### src/rtl/decoder_pkg.sv
// rtl/decoder_pkg.sv - shared requester indices and helpers for the decoder memory arbiter
package decoder_pkg;

  localparam int NUM_REQ = 3;
  localparam int TAG_W   = 2;

  localparam logic [TAG_W-1:0] BUF  = 2'd0;
  localparam logic [TAG_W-1:0] RAM0 = 2'd1;
  localparam logic [TAG_W-1:0] RAM1 = 2'd2;

  // Successor in the round-robin ring BUF -> RAM0 -> RAM1 -> BUF.
  function automatic logic [TAG_W-1:0] next_req(input logic [TAG_W-1:0] idx);
    return (idx == RAM1) ? BUF : idx + 2'd1;
  endfunction

endpackage

### src/rtl/decoder_tag_fifo.sv
// rtl/decoder_tag_fifo.sv - in-order FIFO of requester tags for outstanding memory requests
module decoder_tag_fifo
  import decoder_pkg::*;
#(
  parameter int DEPTH = 4
) (
  input  logic             clk_i,
  input  logic             rst_i,
  input  logic             push_i,
  input  logic [TAG_W-1:0] push_tag_i,
  input  logic             pop_i,
  output logic [TAG_W-1:0] head_tag_o,
  output logic             full_o,
  output logic             empty_o
);

  localparam int PW = $clog2(DEPTH);
  localparam int CW = PW + 1;

  logic [TAG_W-1:0] mem_q [DEPTH];
  logic [PW-1:0]    wr_ptr_q;
  logic [PW-1:0]    rd_ptr_q;
  logic [CW-1:0]    count_q;
  logic             do_push;
  logic             do_pop;

  assign full_o     = (count_q == CW'(DEPTH));
  assign empty_o    = (count_q == '0);
  assign do_push    = push_i & ~full_o;
  assign do_pop     = pop_i & ~empty_o;
  assign head_tag_o = mem_q[rd_ptr_q];

  // DEPTH is a power of two, so the pointers wrap by plain overflow.
  always_ff @(posedge clk_i or posedge rst_i) begin
    if (rst_i) begin
      wr_ptr_q <= '0;
      rd_ptr_q <= '0;
      count_q  <= '0;
    end else begin
      if (do_push) wr_ptr_q <= wr_ptr_q + PW'(1);
      if (do_pop)  rd_ptr_q <= rd_ptr_q + PW'(1);
      case ({do_push, do_pop})
        2'b10:   count_q <= count_q + CW'(1);
        2'b01:   count_q <= count_q - CW'(1);
        default: count_q <= count_q;
      endcase
    end
  end

  always_ff @(posedge clk_i) begin
    if (do_push) mem_q[wr_ptr_q] <= push_tag_i;
  end

endmodule

### src/rtl/decoder_mem_arb.sv
// rtl/decoder_mem_arb.sv - round-robin arbiter of three requesters onto one in-order memory port
module decoder_mem_arb
  import decoder_pkg::*;
#(
  parameter int ADDR_W = 32,
  parameter int DEPTH  = 4
) (
  input  logic                  clk_i,
  input  logic                  rst_i,
  input  logic [2:0]            up_req_valid_i,
  input  logic [3*ADDR_W-1:0]   up_req_addr_i,
  input  logic [3*8-1:0]        up_req_wmask_i,
  input  logic [3*64-1:0]       up_req_data_i,
  input  logic [2:0]            up_req_cmd_i,
  output logic [2:0]            up_req_ready_o,
  output logic [2:0]            up_rsp_valid_o,
  output logic [63:0]           up_rsp_data_o,
  output logic                  up_rsp_err_o,
  output logic                  mem_req_valid_o,
  output logic [ADDR_W-1:0]     mem_req_addr_o,
  output logic [7:0]            mem_req_wmask_o,
  output logic [63:0]           mem_req_data_o,
  output logic                  mem_req_cmd_o,
  input  logic                  mem_req_ready_i,
  input  logic                  mem_rsp_valid_i,
  input  logic [63:0]           mem_rsp_data_i,
  input  logic                  mem_rsp_err_i,
  output logic                  unexp_rsp_o
);

  logic [TAG_W-1:0]   rr_q;
  logic [TAG_W-1:0]   gnt_idx;
  logic [TAG_W-1:0]   scan;
  logic [TAG_W-1:0]   head_tag;
  logic [NUM_REQ-1:0] grant;
  logic               gnt_found;
  logic               fifo_full;
  logic               fifo_empty;
  logic               accept;
  logic               rsp_pop;

  always_comb begin
    grant     = '0;
    gnt_idx   = rr_q;
    gnt_found = 1'b0;
    scan      = rr_q;
    for (int k = 0; k < NUM_REQ; k++) begin
      if (!gnt_found && up_req_valid_i[scan]) begin
        gnt_found = 1'b1;
        gnt_idx   = scan;
      end
      scan = next_req(scan);
    end
    // A full tag FIFO blocks the grant outright, even when a response pops this cycle.
    if (gnt_found && !fifo_full && !rst_i) grant[gnt_idx] = 1'b1;
  end

  assign mem_req_valid_o = |grant;
  assign up_req_ready_o  = grant & {NUM_REQ{mem_req_ready_i}};
  assign accept          = mem_req_valid_o & mem_req_ready_i;

  always_comb begin
    mem_req_addr_o  = '0;
    mem_req_wmask_o = '0;
    mem_req_data_o  = '0;
    mem_req_cmd_o   = 1'b0;
    if (mem_req_valid_o) begin
      mem_req_addr_o  = up_req_addr_i[int'(gnt_idx)*ADDR_W +: ADDR_W];
      mem_req_wmask_o = up_req_wmask_i[int'(gnt_idx)*8 +: 8];
      mem_req_data_o  = up_req_data_i[int'(gnt_idx)*64 +: 64];
      mem_req_cmd_o   = up_req_cmd_i[gnt_idx];
    end
  end

  assign rsp_pop       = mem_rsp_valid_i & ~fifo_empty & ~rst_i;
  assign up_rsp_data_o = mem_rsp_data_i;
  assign up_rsp_err_o  = mem_rsp_err_i;

  always_comb begin
    up_rsp_valid_o = '0;
    if (rsp_pop) up_rsp_valid_o[head_tag] = 1'b1;
  end

  always_ff @(posedge clk_i or posedge rst_i) begin
    if (rst_i) begin
      rr_q        <= BUF;
      unexp_rsp_o <= 1'b0;
    end else begin
      if (accept) rr_q <= next_req(gnt_idx);
      if (mem_rsp_valid_i && fifo_empty) unexp_rsp_o <= 1'b1;
    end
  end

  decoder_tag_fifo #(
    .DEPTH(DEPTH)
  ) u_tag_fifo (
    .clk_i      (clk_i),
    .rst_i      (rst_i),
    .push_i     (accept),
    .push_tag_i (gnt_idx),
    .pop_i      (rsp_pop),
    .head_tag_o (head_tag),
    .full_o     (fifo_full),
    .empty_o    (fifo_empty)
  );

endmodule

### config.mk
export PLATFORM = asap7
export DESIGN_NAME = decoder_mem_arb
export DESIGN_NICKNAME = d
export VERILOG_FILES = /design/src/rtl/decoder_pkg.sv /design/src/rtl/decoder_tag_fifo.sv /design/src/rtl/decoder_mem_arb.sv
export SDC_FILE = /design/constraint.sdc
export NUM_CORES = 1
export LEC_CHECK = 0
export BUFFER_PORTS_ARGS = -buffer_cell BUFx2_ASAP7_75t_R
export CAP_MARGIN = 20
export CORE_AREA = 0.5 0.5 18.7 18.9
export CORNER = BC
export DETAILED_ROUTE_END_ITERATION = 16
export DIE_AREA = 0 0 19.2 19.4
export SYNTH_ARGS = -nofsm -noshare
export SYNTH_HDL_FRONTEND = slang
export SYNTH_SLANG_ARGS = --single-unit
### constraint.sdc
# times in ps, capacitances in fF
create_clock -name clk_i -period 357 [get_ports clk_i]
set_clock_uncertainty 5 [all_clocks]
set_input_delay 89.25 -clock clk_i [delete_from_list [all_inputs] [get_ports clk_i]]
set_output_delay 89.25 -clock clk_i [all_outputs]
set_load 2 [all_outputs]
### asap7_excerpts/config.mk
# Excerpt of asap7/config.mk
# The design's config.mk overrides what is set with ?=.
export DONT_USE_CELLS          = *x1p*_ASAP7* *xp*_ASAP7*
export DONT_USE_CELLS          += SDF* ICG*
export MIN_ROUTING_LAYER       ?= M2
export MIN_CLK_ROUTING_LAYER   ?= M4
export MAX_ROUTING_LAYER       ?= M7
### asap7_excerpts/tech.lef
# Excerpt of asap7/lef/asap7_tech_1x_201209.lef
LAYER M2
  TYPE ROUTING ;
  DIRECTION HORIZONTAL ;
  WIDTH 0.018 ;
  PITCH 0.045 0.036 ;
END M2
LAYER M3
  TYPE ROUTING ;
  DIRECTION VERTICAL ;
  PITCH 0.036 ;
  WIDTH 0.018 ;
END M3
LAYER M4
  TYPE ROUTING ;
  DIRECTION HORIZONTAL ;
  PITCH 0.048 ;
  WIDTH 0.024 ;
END M4
LAYER M5
  TYPE ROUTING ;
  DIRECTION VERTICAL ;
  PITCH 0.048 ;
  WIDTH 0.024 ;
END M5
LAYER M6
  TYPE ROUTING ;
  DIRECTION HORIZONTAL ;
  PITCH 0.064 ;
  WIDTH 0.032 ;
END M6
LAYER M7
  TYPE ROUTING ;
  DIRECTION VERTICAL ;
  PITCH 0.064 ;
  WIDTH 0.032 ;
  TYPE ROUTING ;
  DIRECTION VERTICAL ;
END M7
# Excerpt of asap7/lef/asap7sc7p5t_28_R_1x_220121a.lef
SITE asap7sc7p5t
  CLASS CORE ;
  SIZE 0.054 BY 0.270 ;
END asap7sc7p5t
### asap7_excerpts/setRC.tcl
# Excerpt of asap7/setRC.tcl
# Resistance in kohm and capacitance in fF, per um of wire. Final timing uses extracted values instead.
set_layer_rc -layer M2 -resistance 4.62311E-02 -capacitance 1.84542E-01
set_layer_rc -layer M3 -resistance 3.63251E-02 -capacitance 1.53955E-01
set_layer_rc -layer M4 -resistance 2.03083E-02 -capacitance 1.89434E-01
set_layer_rc -layer M5 -resistance 1.93005E-02 -capacitance 1.71593E-01
set_layer_rc -layer M6 -resistance 1.18619E-02 -capacitance 1.76146E-01
set_layer_rc -layer M7 -resistance 1.25311E-02 -capacitance 1.47030E-01
set_wire_rc -signal -resistance 3.23151E-02 -capacitance 1.73323E-01
set_wire_rc -clock -resistance 5.13971E-02 -capacitance 1.44549E-01
### asap7_excerpts/cells.lib
/* Parts of the Liberty data used for synthesis and timing (excerpt, values as in the source). It
   holds, for a selection of cell families, the type with the most instances after synthesis of run
   1. It also covers part of the worst setup path after synthesis of run 1. Some of that path's arcs
   have their delay table, in full. Where several tables fit an arc's edges, the slowest sets its
   delay; tables that set no delay on this path are left out. All files have the units and
   conditions of the first. Everything else is left out. */
/* asap7/lib/NLDM/asap7sc7p5t_AO_RVT_FF_nldm_211120.lib.gz */
library (asap7sc7p5t_AO_RVT_FF_nldm_211120) {
  delay_model : table_lookup;
  capacitive_load_unit (1,ff);
  leakage_power_unit : "1pW";
  time_unit : "1ps";
  voltage_unit : "1V";
  nom_temperature : 0;
  nom_voltage : 0.77;
  operating_conditions (PVT_0P77V_0C) {
    process : 1;
    temperature : 0;
    voltage : 0.77;
  }
  lu_table_template (delay_template_7x7_x1) {
    variable_1 : input_net_transition;
    variable_2 : total_output_net_capacitance;
  }
  cell (AO21x1_ASAP7_75t_R) {
    area : 0.08748;
    leakage_power () {
      value : 82.0151;
    }
    pin (Y) {
      direction : output;
      function : "(A1 * A2) + (B)";
      timing () {
        related_pin : "B";
        timing_sense : positive_unate;
        timing_type : combinational;
        when : "(!A1 * A2)";
        cell_fall (delay_template_7x7_x1) {
          index_1 ("5, 10, 20, 40, 80, 160, 320");
          index_2 ("0.72, 1.44, 2.88, 5.76, 11.52, 23.04, 46.08");
          values ( \
            "14.9859, 17.1689, 20.9613, 27.8794, 41.2786, 67.9014, 121.083", \
            "16.1007, 18.2854, 22.0666, 28.9953, 42.4014, 69.0261, 122.209", \
            "18.1893, 20.3957, 24.1997, 31.1317, 44.5267, 71.1549, 124.335", \
            "21.4145, 23.7052, 27.5874, 34.5734, 48.0512, 74.688, 127.859", \
            "26.231, 28.6314, 32.6428, 39.769, 53.2913, 80.0352, 133.199", \
            "33.7709, 36.3984, 40.5847, 47.8101, 61.3779, 88.0961, 141.433", \
            "45.2899, 48.1824, 52.787, 60.49, 74.245, 101.124, 154.347" \
          );
        }
      }
    }
    pin (A1) {
      direction : input;
      capacitance : 0.620008;
      rise_capacitance : 0.620008;
      fall_capacitance : 0.611597;
    }
    pin (A2) {
      direction : input;
      capacitance : 0.634173;
      rise_capacitance : 0.634173;
      fall_capacitance : 0.634001;
    }
    pin (B) {
      direction : input;
      capacitance : 0.634463;
      rise_capacitance : 0.626818;
      fall_capacitance : 0.634463;
    }
  }
}
/* asap7/lib/NLDM/asap7sc7p5t_INVBUF_RVT_FF_nldm_220122.lib.gz */
library (asap7sc7p5t_INVBUF_RVT_FF_nldm_211120) {
  lu_table_template (delay_template_7x7_x1) {
    variable_1 : input_net_transition;
    variable_2 : total_output_net_capacitance;
  }
  cell (BUFx2_ASAP7_75t_R) {
    area : 0.0729;
    leakage_power () {
      value : 86.9786;
    }
    pin (Y) {
      direction : output;
      function : "A";
      timing () {
        related_pin : "A";
        timing_sense : positive_unate;
        timing_type : combinational;
        cell_fall (delay_template_7x7_x1) {
          index_1 ("5, 10, 20, 40, 80, 160, 320");
          index_2 ("1.44, 2.88, 5.76, 11.52, 23.04, 46.08, 92.16");
          values ( \
            "13.3951, 15.6055, 19.421, 26.363, 39.8217, 66.6058, 120.096", \
            "15.033, 17.2451, 21.0313, 27.9712, 41.4448, 68.2199, 121.71", \
            "18.1586, 20.3794, 24.1683, 31.066, 44.5322, 71.325, 124.821", \
            "22.9131, 25.2633, 29.1814, 36.1697, 49.6531, 76.4239, 129.922", \
            "29.5341, 32.0679, 36.0939, 43.2757, 56.7233, 83.4518, 136.725", \
            "38.7051, 41.5085, 45.8997, 53.2235, 66.7106, 93.3994, 146.873", \
            "51.8613, 55.0698, 59.9474, 67.7138, 81.4166, 108.192, 161.789" \
          );
        }
      }
    }
    pin (A) {
      direction : input;
      capacitance : 0.577042;
      rise_capacitance : 0.577042;
      fall_capacitance : 0.576706;
    }
  }
  cell (INVx1_ASAP7_75t_R) {
    area : 0.04374;
    leakage_power () {
      value : 32.6162;
    }
    pin (Y) {
      direction : output;
      function : "!A";
    }
    pin (A) {
      direction : input;
      capacitance : 0.683716;
      rise_capacitance : 0.683678;
      fall_capacitance : 0.683716;
    }
  }
}
/* asap7/lib/NLDM/asap7sc7p5t_OA_RVT_FF_nldm_211120.lib.gz */
library (asap7sc7p5t_OA_RVT_FF_nldm_211120) {
  cell (OA211x2_ASAP7_75t_R) {
    area : 0.11664;
    leakage_power () {
      value : 109.87;
    }
    pin (Y) {
      direction : output;
      function : "(A1 * B * C) + (A2 * B * C)";
    }
    pin (A1) {
      direction : input;
      capacitance : 0.541166;
      rise_capacitance : 0.536639;
      fall_capacitance : 0.541166;
    }
    pin (A2) {
      direction : input;
      capacitance : 0.570419;
      rise_capacitance : 0.570067;
      fall_capacitance : 0.570419;
    }
    pin (B) {
      direction : input;
      capacitance : 0.437017;
      rise_capacitance : 0.437017;
      fall_capacitance : 0.430291;
    }
    pin (C) {
      direction : input;
      capacitance : 0.447261;
      rise_capacitance : 0.447261;
      fall_capacitance : 0.439142;
    }
  }
}
/* asap7/lib/NLDM/asap7sc7p5t_SIMPLE_RVT_FF_nldm_211120.lib.gz */
library (asap7sc7p5t_SIMPLE_RVT_FF_nldm_250407) {
  cell (NAND2x1_ASAP7_75t_R) {
    area : 0.08748;
    cell_leakage_power : 73.0228;
    leakage_power () {
      value : 73.0228;
    }
    pin (Y) {
      direction : output;
      function : "(!A) + (!B)";
    }
    pin (A) {
      direction : input;
      capacitance : 1.07898;
      rise_capacitance : 1.07898;
      fall_capacitance : 1.04531;
    }
    pin (B) {
      direction : input;
      capacitance : 1.08055;
      rise_capacitance : 1.07894;
      fall_capacitance : 1.08055;
    }
  }
}
[Yosys cells after proc, flatten, opt, wreduce, memory -nomap -nowiden]
Memories as Yosys holds them, arrays and structs flattened.
Cells that the tools add are included.
Word-level totals
  bits in registers: 10
  bits in latches: 0
  memory bits (writable): 8
  ROM bits: 0
  input port bits: 387
  output and inout port bits: 178
  logic and storage cells: 81
  memories kept: 1
Operators by class
  $add $sub $neg: 7
  $mul: 0
  divide/modulo/power cells: 0
  order comparisons: 7
  equality and inequality tests: 6
  shifts and indexed selects: 3
  mux-type cells: 29
  bitwise gates (word level): 9
  reduce and logical (&&, ||, !) cells: 14
Memory list
  u_tag_fifo.mem_q: depth 4, bits a word 2, rd ports 1, clocked after Yosys merged registers in 0, write ports 1, RTL line decoder_tag_fifo.sv:20  | logic [TAG_W-1:0] mem_q [DEPTH];
Operator list (count)
  $shiftx A192 B9 Y64: 1
  $shiftx A96 B8 Y32: 1
  $mux W64: 1
  $mux W32: 1
  $shiftx A24 B6 Y8: 1
  $lt A2 B3 Y1 const B: 5
  $mux W1: 12
  $add A2 B1 Y2 const B: 5
  $mux W2: 5
  $bmux W1 S2: 4
  $eq A2 B2 Y1 const B: 4
  $mux W8: 1
  $logic_and A1 B1 Y1: 7
  $mux W3: 2
  $pmux W3 S2: 1
  $and A1 B1 Y1: 5
  $demux W1 S2: 2
  $ge A2 B1 Y1 const B: 2
  $logic_not A1 Y1: 4
  $add A3 B1 Y3 const B: 1
  $and A3 B3 Y3: 1
  $eq A3 B3 Y1 const B: 1
  $logic_not A3 Y1: 1
  $not A1 Y1: 3
  4 further kinds: 4

[Depth between registers and ports, before layout]
Gate-level depths: netlist of run 1.
  word-level depth: 19
  depth in mapped cells: 9
  depth with buffers taken out: 5

[Hierarchy]
Synthesis of run 1 repeated with hierarchy kept, for this count alone.
Second synthesis, totals
  cells, all modules: 728
  area, all modules: 100.748 um2
By module, submodules not included
  decoder_mem_arb: times used 1, cells an instance 635, area each 88.530 um2
  decoder_tag_fifo: times used 1, cells an instance 93, area each 12.218 um2

[Least setup slack after synthesis of run 1]
No wires, ideal clock.
  path kind: input to output
  start: input up_req_valid_i[2]
  end: output mem_req_data_o[16]
  arrival: 247.1 ps
  slack: 15.6 ps
  stages on the path: 8
  path buffers: 3
  path through: BUFx6f AND2x4 OAI21x1 BUFx2 BUFx2 OA211x2 AO21x1 AO32x2
On the way
  cells in the longest elaborated chain, start to end: 16
  elaborated cells between the ends (all ways): 26
RTL lines
  start, declared: RTL line decoder_mem_arb.sv:10  | input logic [2:0] up_req_valid_i,
  $bmux W1 S2: RTL line decoder_mem_arb.sv:48  | if (!gnt_found && up_req_valid_i[scan]) begin
  $mux W1 (implied by the code): RTL line decoder_mem_arb.sv:48
  $mux W1: RTL line decoder_mem_arb.sv:48
  $logic_not A1 Y1: RTL line decoder_mem_arb.sv:48
  $logic_and A1 B1 Y1: RTL line decoder_mem_arb.sv:48
  $mux W1: RTL line decoder_mem_arb.sv:48
  $logic_not A1 Y1: RTL line decoder_mem_arb.sv:48
  $logic_and A1 B1 Y1: RTL line decoder_mem_arb.sv:48
  $mux W2: RTL line decoder_mem_arb.sv:48
  $lt A2 B3 Y1 (implied by the code) or $ge A2 B1 Y1 (tied branches): RTL line decoder_mem_arb.sv:55  | if (gnt_found && !fifo_full && !rst_i) grant[gnt_idx] = 1'b1;
  $logic_and A1 B1 Y1 (implied by the code): RTL line decoder_mem_arb.sv:55
  $mux W1 (implied by the code): RTL line decoder_mem_arb.sv:55
  $demux W1 S2: RTL line decoder_mem_arb.sv:55
  $mux W3: RTL line decoder_mem_arb.sv:55
  $reduce_or A3 Y1: RTL line decoder_mem_arb.sv:58  | assign mem_req_valid_o = |grant;
  $mux W64 (*): RTL line decoder_mem_arb.sv:67  | if (mem_req_valid_o) begin
  end, declared: RTL line decoder_mem_arb.sv:22  | output logic [63:0] mem_req_data_o,
Mark *: on every way between the ends. The rest lies on a longest branch, timed or not. The select of a mux whose other input is x is not followed.

[Final worst setup path of run 1]
  start: input up_req_valid_i[2]
  end: output mem_req_data_o[63]
Same word-level chain as after synthesis.

[Cells and area after synthesis of run 1, for the excerpt's cell types]
Cells by type
  BUFx2: count 133, area of all instances 9.696 um2
  OA211x2: count 111, area of all instances 12.947 um2
  AO21x1: count 109, area of all instances 9.535 um2
  INVx1: count 17, area of all instances 0.744 um2
  NAND2x1: count 13, area of all instances 1.137 um2
  other types (24): count 193, area of all instances 26.667 um2
  all cells: count 576, area of all instances 60.726 um2

[Slew, load and delay along the worst setup path after synthesis of run 1]
No wires, ideal clock.
Launch
  path kind: input to output
  arrival at the input port: 89.2 ps
Arc by arc
  BUFx6f: pins A->Y, edge in and out rise->rise, input slew 0.0 ps, fanout 5, load 5.71 fF, arc delay 11.3 ps, output arrival 100.5 ps
  AND2x4: pins B->Y, edge in and out rise->rise, input slew 9.0 ps, fanout 1, load 1.08 fF, arc delay 13.7 ps, output arrival 114.2 ps
  OAI21x1: pins A2->Y, edge in and out rise->fall, input slew 6.4 ps, fanout 8, load 5.47 fF, arc delay 16.0 ps, output arrival 130.2 ps
  BUFx2: pins A->Y, edge in and out fall->fall, input slew 29.3 ps, fanout 10, load 5.03 fF, arc delay 25.5 ps, output arrival 155.7 ps
  BUFx2: pins A->Y, edge in and out fall->fall, input slew 16.1 ps, fanout 10, load 4.30 fF, arc delay 21.0 ps, output arrival 176.7 ps
  OA211x2: pins B->Y, edge in and out fall->fall, input slew 13.9 ps, fanout 1, load 0.63 fF, arc delay 26.8 ps, output arrival 203.5 ps
  AO21x1: pins B->Y, edge in and out fall->fall, input slew 9.2 ps, fanout 1, load 0.51 fF, arc delay 15.3 ps, output arrival 218.8 ps
  AO32x2: pins A3->Y, edge in and out fall->fall, input slew 6.4 ps, fanout 1, load 2.00 fF, arc delay 28.3 ps, output arrival 247.1 ps
End of the path
  arrival: 247.1 ps
  required time: 262.8 ps
  slack: 15.6 ps

==> results_dict.tcl, run 1 <==
set metrics [dict create \
    status "finished with violations" \
    violations "negative setup slack" \
    worst_r2r_path_depth 9 \
    yosys.area_share.xor_xnor 0.0211 \
    cp.required_ps 263 \
    cpPeakStageDelay_ps 35 \
    start_kind "primary input" \
    fin_area_um2 104 \
    timing.final.crit_share 1.01 \
    holdPathEnd "u_tag_fifo.mem_q[3][1]" \
    drtIter0Drc 254 \
    m3_length_um 1440 \
    port_buffers 434 \
    relSlewSlack 0.786 \
    clk_pin_slew_ps 15 \
    finalHoldViolCount 0 \
    crit_type "in -> out" \
    grt_pass1_vias 7939 \
    irDropWorstVdd_mv 4.09 \
    clockBufferDepth 2 \
    place_area_um2 93.3 \
    syn_inst 576 \
    cp_num_buf_inv 5 \
    cp_max_fo 22 \
    core_um2 333 \
    fillCellCount 1593 \
    vias_per_cell 7.64 \
    netlist-cell-type-count 29 \
    dieHeight_um 19.4 \
    hpwl_um 2270 \
    yosysTopAreaCell "OA211x2" \
    grt_setup_unrepaired "true" \
    drtAntennaViolNets 0 \
    synth_warnings 1 \
    root_buffer "BUFx4" \
    cts.sinks 18 \
    gp_congestion 0.630 \
    grt_pass1_wl_um 4120 \
    period_needed_ps 362 \
    route.detailed.drc 0 \
    area_delta_synth_final_pct 71.0 \
    setup.worst_path.end_class "output port" \
    routedWlPerCell_um 2.78 \
    critPathTopFamily "compound AO/OA/AOI/OAI gates" \
    clk_latency_ps 38 \
    dr_total_vias 8599 \
    r2r-end "u_tag_fifo.count_q[1]" \
    grt_overflow 0 \
    synth_top_area_frac 0.213 \
    syn_area_per_cell_um2 0.105 \
    slowest_stage "OA211x2" \
    finalWirelength_um 3140 \
    rows 68 \
    dr_wl_m4_um 482 \
    postCtsHoldBufs 0 \
    drt_pass1_iterations 4 \
    synthSimpleGateAreaFrac 0.0610 \
    min_from "u_tag_fifo.mem_q[3][1]" \
    rr_startpoint "rr_q[0]" \
    dp_cells 1071 \
    hold_class "reg -> reg" \
    yosys_register_bits 18 \
    r2r_slack_ps 111 \
    netlist_area_um2 60.7 \
    synth-compound-area-share 0.615 \
    grt_max_degree 53 \
    crit_path_start "up_req_valid_i[2]" \
    start_util 0.182 \
    layout_setup_ws_ps -4.60 \
    total_power_w 0.00178 \
    synthAdderAreaFrac 0 \
    die_w_um 19.2 \
    crit_arrival_ps 267 \
    track_usage 0.0861 \
    wl_m2_um 965 \
    diodes 0 \
    power.density_nw_per_um2 17100 \
    drv_slew 0 \
    cap_viol_max_count 0 \
    h-tree-depth 1 \
    p_leak_nw 67.1 \
    numCtsBuffers 3 \
    io-pin-count 565 \
    cp_cell_sequence "BUFx12f > AND2x4 > OAI21x1 > BUFx6f > BUFx6f > BUFx12f > OA211x2 > AO21x1 > AO32x1 > BUFx3" \
    tightest_slew_ps 68.5 \
    nNetsFinal 1378 \
    setup_viol 33 \
    instances_no_fill 1126 \
    synth_comb_area_leader "compound AO/OA/AOI/OAI gates" \
    cts_tree "built" \
    drive_gt1_frac 0.711 \
    fin_util 0.312 \
    whs_path_depth 1 \
    fmax_ghz 2.77 \
    synth-seq-area-share 0.101 \
    dieArea_um2 372 \
    synthTopCellsByArea "OA211x2 21%, AO32x1 18%, BUFx2 16%, AO21x1 16%, DFFASRHQNx1 6.2%" \
    dp_slack_ps -12.2 \
]
## power breakdown
part / switching (W) / leakage [nW] / internal [W]
Clock: 0.0000240 / 0.315 / 0.0000269
Sequential: 0.0000424 / 2.36 / 0.000143
Combinational: 0.000658 / 64.5 / 0.000883
Total: 0.000724 / 67.1 / 0.00105
## cell type report
cell class              count  area, µm²  area share
tie cells                  10      0.437     0.00421
repair buffers            547       49.4       0.475
multi-input cells         393       42.7       0.411
flip-flops and latches     18       6.12      0.0590
inverters                  18      0.860     0.00828
well taps                 136       3.97      0.0382
clock buffers               4      0.423     0.00407
## metrics by stage
stage / setup TNS (ps) / hold slack (ps)
global route: -468 / 33.3
CTS: -91.2 / 31.7
global placement: -407 / 31.2
detailed placement: -576 / 31.5
finish: -54.4 / 31.7
floorplan: 0 / 30.2
## cells in the mapped netlist (all sizes together)
cell and n:
AND4 3, BUF 147, AO21 109, OAI21 4
DFFHQN 8, AO32 106, DFFASRHQN 10, OA211 111
AO22 1, INV 18, TIEHI 1, AOI211 1
NOR2 5, AND3 9, OR3 1, OAI22 1
XNOR2 8, OA21 6, AOI21 5, AOI221 1
AND2 7, NOR3 1, NAND2 13
## logic make-up (layout without fill, tap and decap cells)
| kind of cell | Yosys count | in the layout |
|---|---|---|
| other | 1 | 10 |
| DFF | 18 | 18 |
| and+or+nand+nor | 39 | 40 |
| AOI/OAI and AO/OA | 345 | 345 |
| buffers and inverters | 165 | 569 |
| xor gates and xnor gates | 8 | 8 |
## sequential cells by signal (all words and copies together) (netlist names)
name and count:
u_tag_fifo.mem_q 8, u_tag_fifo.count_q 3, rr_q 2, u_tag_fifo.rd_ptr_q 2, u_tag_fifo.wr_ptr_q 2, unexp_rsp_o 1
## cells in the final DEF, fill, tap and decap left out, types with 8 or more instances in the layout
cell / n
BUFx12f: 17
AO32x2: 14
BUFx2: 361
AO32x1: 92
AO21x1: 108
AND3x1: 8
INVx1: 16
BUFx4f: 9
DFFHQNx1: 8
BUFx6f: 47
TIEHIx1: 10
BUFx3: 110
XNOR2x2: 8
NAND2x1: 12
OA211x2: 111
DFFASRHQNx1: 10
## per-layer routing
| metal | part of all wire | global-route usage |
|---|---|---|
| M2 | 0.31 | 0.176 |
| M3 | 0.46 | 0.168 |
| M4 | 0.15 | 0.0361 |
| M5 | 0.069 | 0.0369 |
| M6 | 0.0089 | 0.00930 |
| M7 | 0 | 0 |
## worst max path at each step
stage          depth (start not counted)                  to
3_3_place_gp                          10  mem_req_addr_o[17]
6_report                              10  mem_req_data_o[63]
3_5_place_dp                          10  mem_req_data_o[20]
5_1_grt                               10  mem_req_data_o[54]
2_1_floorplan                          8  mem_req_data_o[16]
4_1_cts                               10  mem_req_data_o[63]
## what timing repair did
action,CTS,global route
hold endpoints to repair,0,0
setup buffers,14,13
resized for setup,99,61
pin swaps,66,66
setup endpoints to repair,102,105
gates cloned,13,14
(Power assumes the default switching activity.)
==> run 2: changes to the inputs <==
--- a/config.mk
+++ b/config.mk
@@ -7,10 +7,11 @@
 export LEC_CHECK = 0
 export BUFFER_PORTS_ARGS = -buffer_cell BUFx2_ASAP7_75t_R
 export CAP_MARGIN = 20
-export CORE_AREA = 0.5 0.5 18.7 18.9
+export CORE_AREA = 0.5 0.5 18.9 19.1
 export CORNER = BC
+export CTS_BUF_LIST = BUFx8_ASAP7_75t_R BUFx16f_ASAP7_75t_R
 export DETAILED_ROUTE_END_ITERATION = 16
-export DIE_AREA = 0 0 19.2 19.4
+export DIE_AREA = 0 0 19.4 19.6
 export SYNTH_ARGS = -nofsm -noshare
 export SYNTH_HDL_FRONTEND = slang
 export SYNTH_SLANG_ARGS = --single-unit
==> run 2 against run 1 <==
Against the previous run: the flow still finishes with violations (negative setup slack); flip-flop and latch count did not move; utilization is 2.5 points lower; sequential share of layout area rose by 0.44 points; cell count shrank 4.1%; count of clock-buffer cells in the layout is 1 lower.
==> results_dict.tcl, run 2 (synthesis results as in run 1) <==
set metrics [dict create \
    clockBufferDepth 2 \
    top_regs "u_tag_fifo.mem_q (8), u_tag_fifo.count_q (3)" \
    hold_class "reg -> reg" \
    period_needed_ps 369 \
    place_area_um2 92.4 \
    irDropWorstVdd_mv 4.10 \
    grt_pass1_vias 7873 \
    layout_setup_ws_ps -11.5 \
    track_usage 0.0833 \
    diodes 0 \
    status "finished with violations" \
    instances_no_fill 1080 \
    drt_pass1_iterations 4 \
    area_delta_synth_final_pct 59.1 \
    nNetsFinal 1332 \
    start_util 0.180 \
    cap_viol_max_count 0 \
    layout_common_cells "368 x BUFx2, 111 x OA211x2, 109 x AO21x1" \
    dieHeight_um 19.6 \
    critPathTopFamily "buffers and inverters" \
    grt_setup_unrepaired "true" \
    cts_tree "built" \
    gp_congestion 0.628 \
    routedWlPerCell_um 2.65 \
    regMostFlops "u_tag_fifo.mem_q" \
    drv_slew 0 \
    route.detailed.drc 0 \
    port_buffers 434 \
    crit_type "in -> out" \
    rows 68 \
    fin_util 0.287 \
    relSlewSlack 0.645 \
    grt_pass1_wl_um 4120 \
    setup.worst_path.end_class "output port" \
    timing.final.crit_share 1.03 \
    numCtsBuffers 3 \
    critical_path.most_common_cell "BUFx3" \
    grt_max_degree 53 \
    cpPeakStageDelay_ps 43 \
    largest_reg_flops 8 \
    hpwl_um 2280 \
    fin_area_um2 96.6 \
    power.density_nw_per_um2 16800 \
    cp_max_fo 52 \
    drtIter0Drc 180 \
    dp_cells 1064 \
    drtAntennaViolNets 0 \
    root_buffer "BUFx8" \
    h-tree-depth 1 \
    dr_total_vias 8391 \
    violations "negative setup slack" \
    clk_pin_slew_ps 11 \
    vias_per_cell 7.77 \
    slowest_stage "AO32x2" \
    p_leak_nw 59.0 \
    start_kind "primary input" \
    final_common_cell "BUFx2" \
    postCtsHoldBufs 0 \
    die_w_um 19.4 \
    cts.sinks 18 \
    finalWirelength_um 2860 \
    core_um2 337 \
    crit_arrival_ps 274 \
    cp_num_buf_inv 5 \
    finalHoldViolCount 0 \
    setup_viol 28 \
    drive_gt1_frac 0.695 \
    cp.required_ps 263 \
    cp_cell_sequence "BUFx3 > NOR2x2 > BUFx3 > AOI221x1 > BUFx3 > BUFx6f > AO32x2 > BUFx3" \
    dp_slack_ps -9.17 \
    tightest_slew_ps 114 \
    fmax_ghz 2.71 \
    clk_latency_ps 34 \
    total_power_w 0.00163 \
    dieArea_um2 380 \
    grt_overflow 0 \
    io-pin-count 565 \
]
run 2: final timing paths:
path | from | end | slack [ps] | cells after the start
worst min register to register | u_tag_fifo.mem_q[3][0] | u_tag_fifo.mem_q[3][0] | 32 | 1
max in group asynchronous | rst_i | u_tag_fifo.wr_ptr_q[1] | 262 | 2
worst max register to register | rr_q[0] | u_tag_fifo.mem_q[3][1] | 116 | 9
worst min-delay path | u_tag_fifo.mem_q[3][0] | u_tag_fifo.mem_q[3][0] | 32 | 1
min in group asynchronous | rst_i | rr_q[1] | 70 | 2
worst max-delay path | up_req_valid_i[1] | mem_req_data_o[16] | -12 | 8
run 2: power by group:
group | total, W | switching, W | internal (W) | leakage (nW)
registers | 0.000186 | 0.0000422 | 0.000143 | 2.36
clock network | 0.0000658 | 0.0000268 | 0.0000390 | 0.489
logic | 0.00138 | 0.000609 | 0.000766 | 56.2
run 2: worst reg2reg max path, stage by stage (launching register included):
cell	delay [ps]
DFFASRHQNx1	52
BUFx3	23
OAI21x1	11
AOI221x1	19
BUFx3	22
BUFx6f	18
BUFx3	24
AND3x1	28
AND3x1	22
AOI21x1	9
run 2: what timing repair did:
| action | in CTS | in global routing |
|---|---|---|
| gates cloned | 3 | 3 |
| setup buffers | 3 | 3 |
| resized for setup | 25 | 70 |
| setup endpoints to repair | 89 | 86 |
| pin swaps | 6 | 39 |
| endpoints found under the hold margin | 0 | 0 |
run 2: area by class of cell:
cell class,count,area [µm²]
multi-input combinational,392,42.5
clock inverter,1,0.0583
sequential,18,6.12
clock buffer,3,0.525
tap,136,3.97
tie,10,0.437
fill,1579,240
inverter,18,0.816
timing repair buffer,502,42.2
run 2: per-layer routing:
metal  GRT usage  routed length (µm)  up-vias  share of wire
M3         0.166                1300      911           0.46
M1             -                   -     2977              -
M4        0.0348                 432      301           0.15
M2         0.175                 928     4164           0.32
M5        0.0265                 173       36          0.060
M6       0.00670                  21        2         0.0073
M7             0                   0        -              0
run 2: through the flow:
step / setup TNS (ps) / hold slack, ps
floorplan: 0 / 30.2
global placement: -304 / 31.3
detailed placement: -392 / 31.5
CTS: -3.48 / 31.8
global route: -433 / 32.5
finish: -144 / 31.7
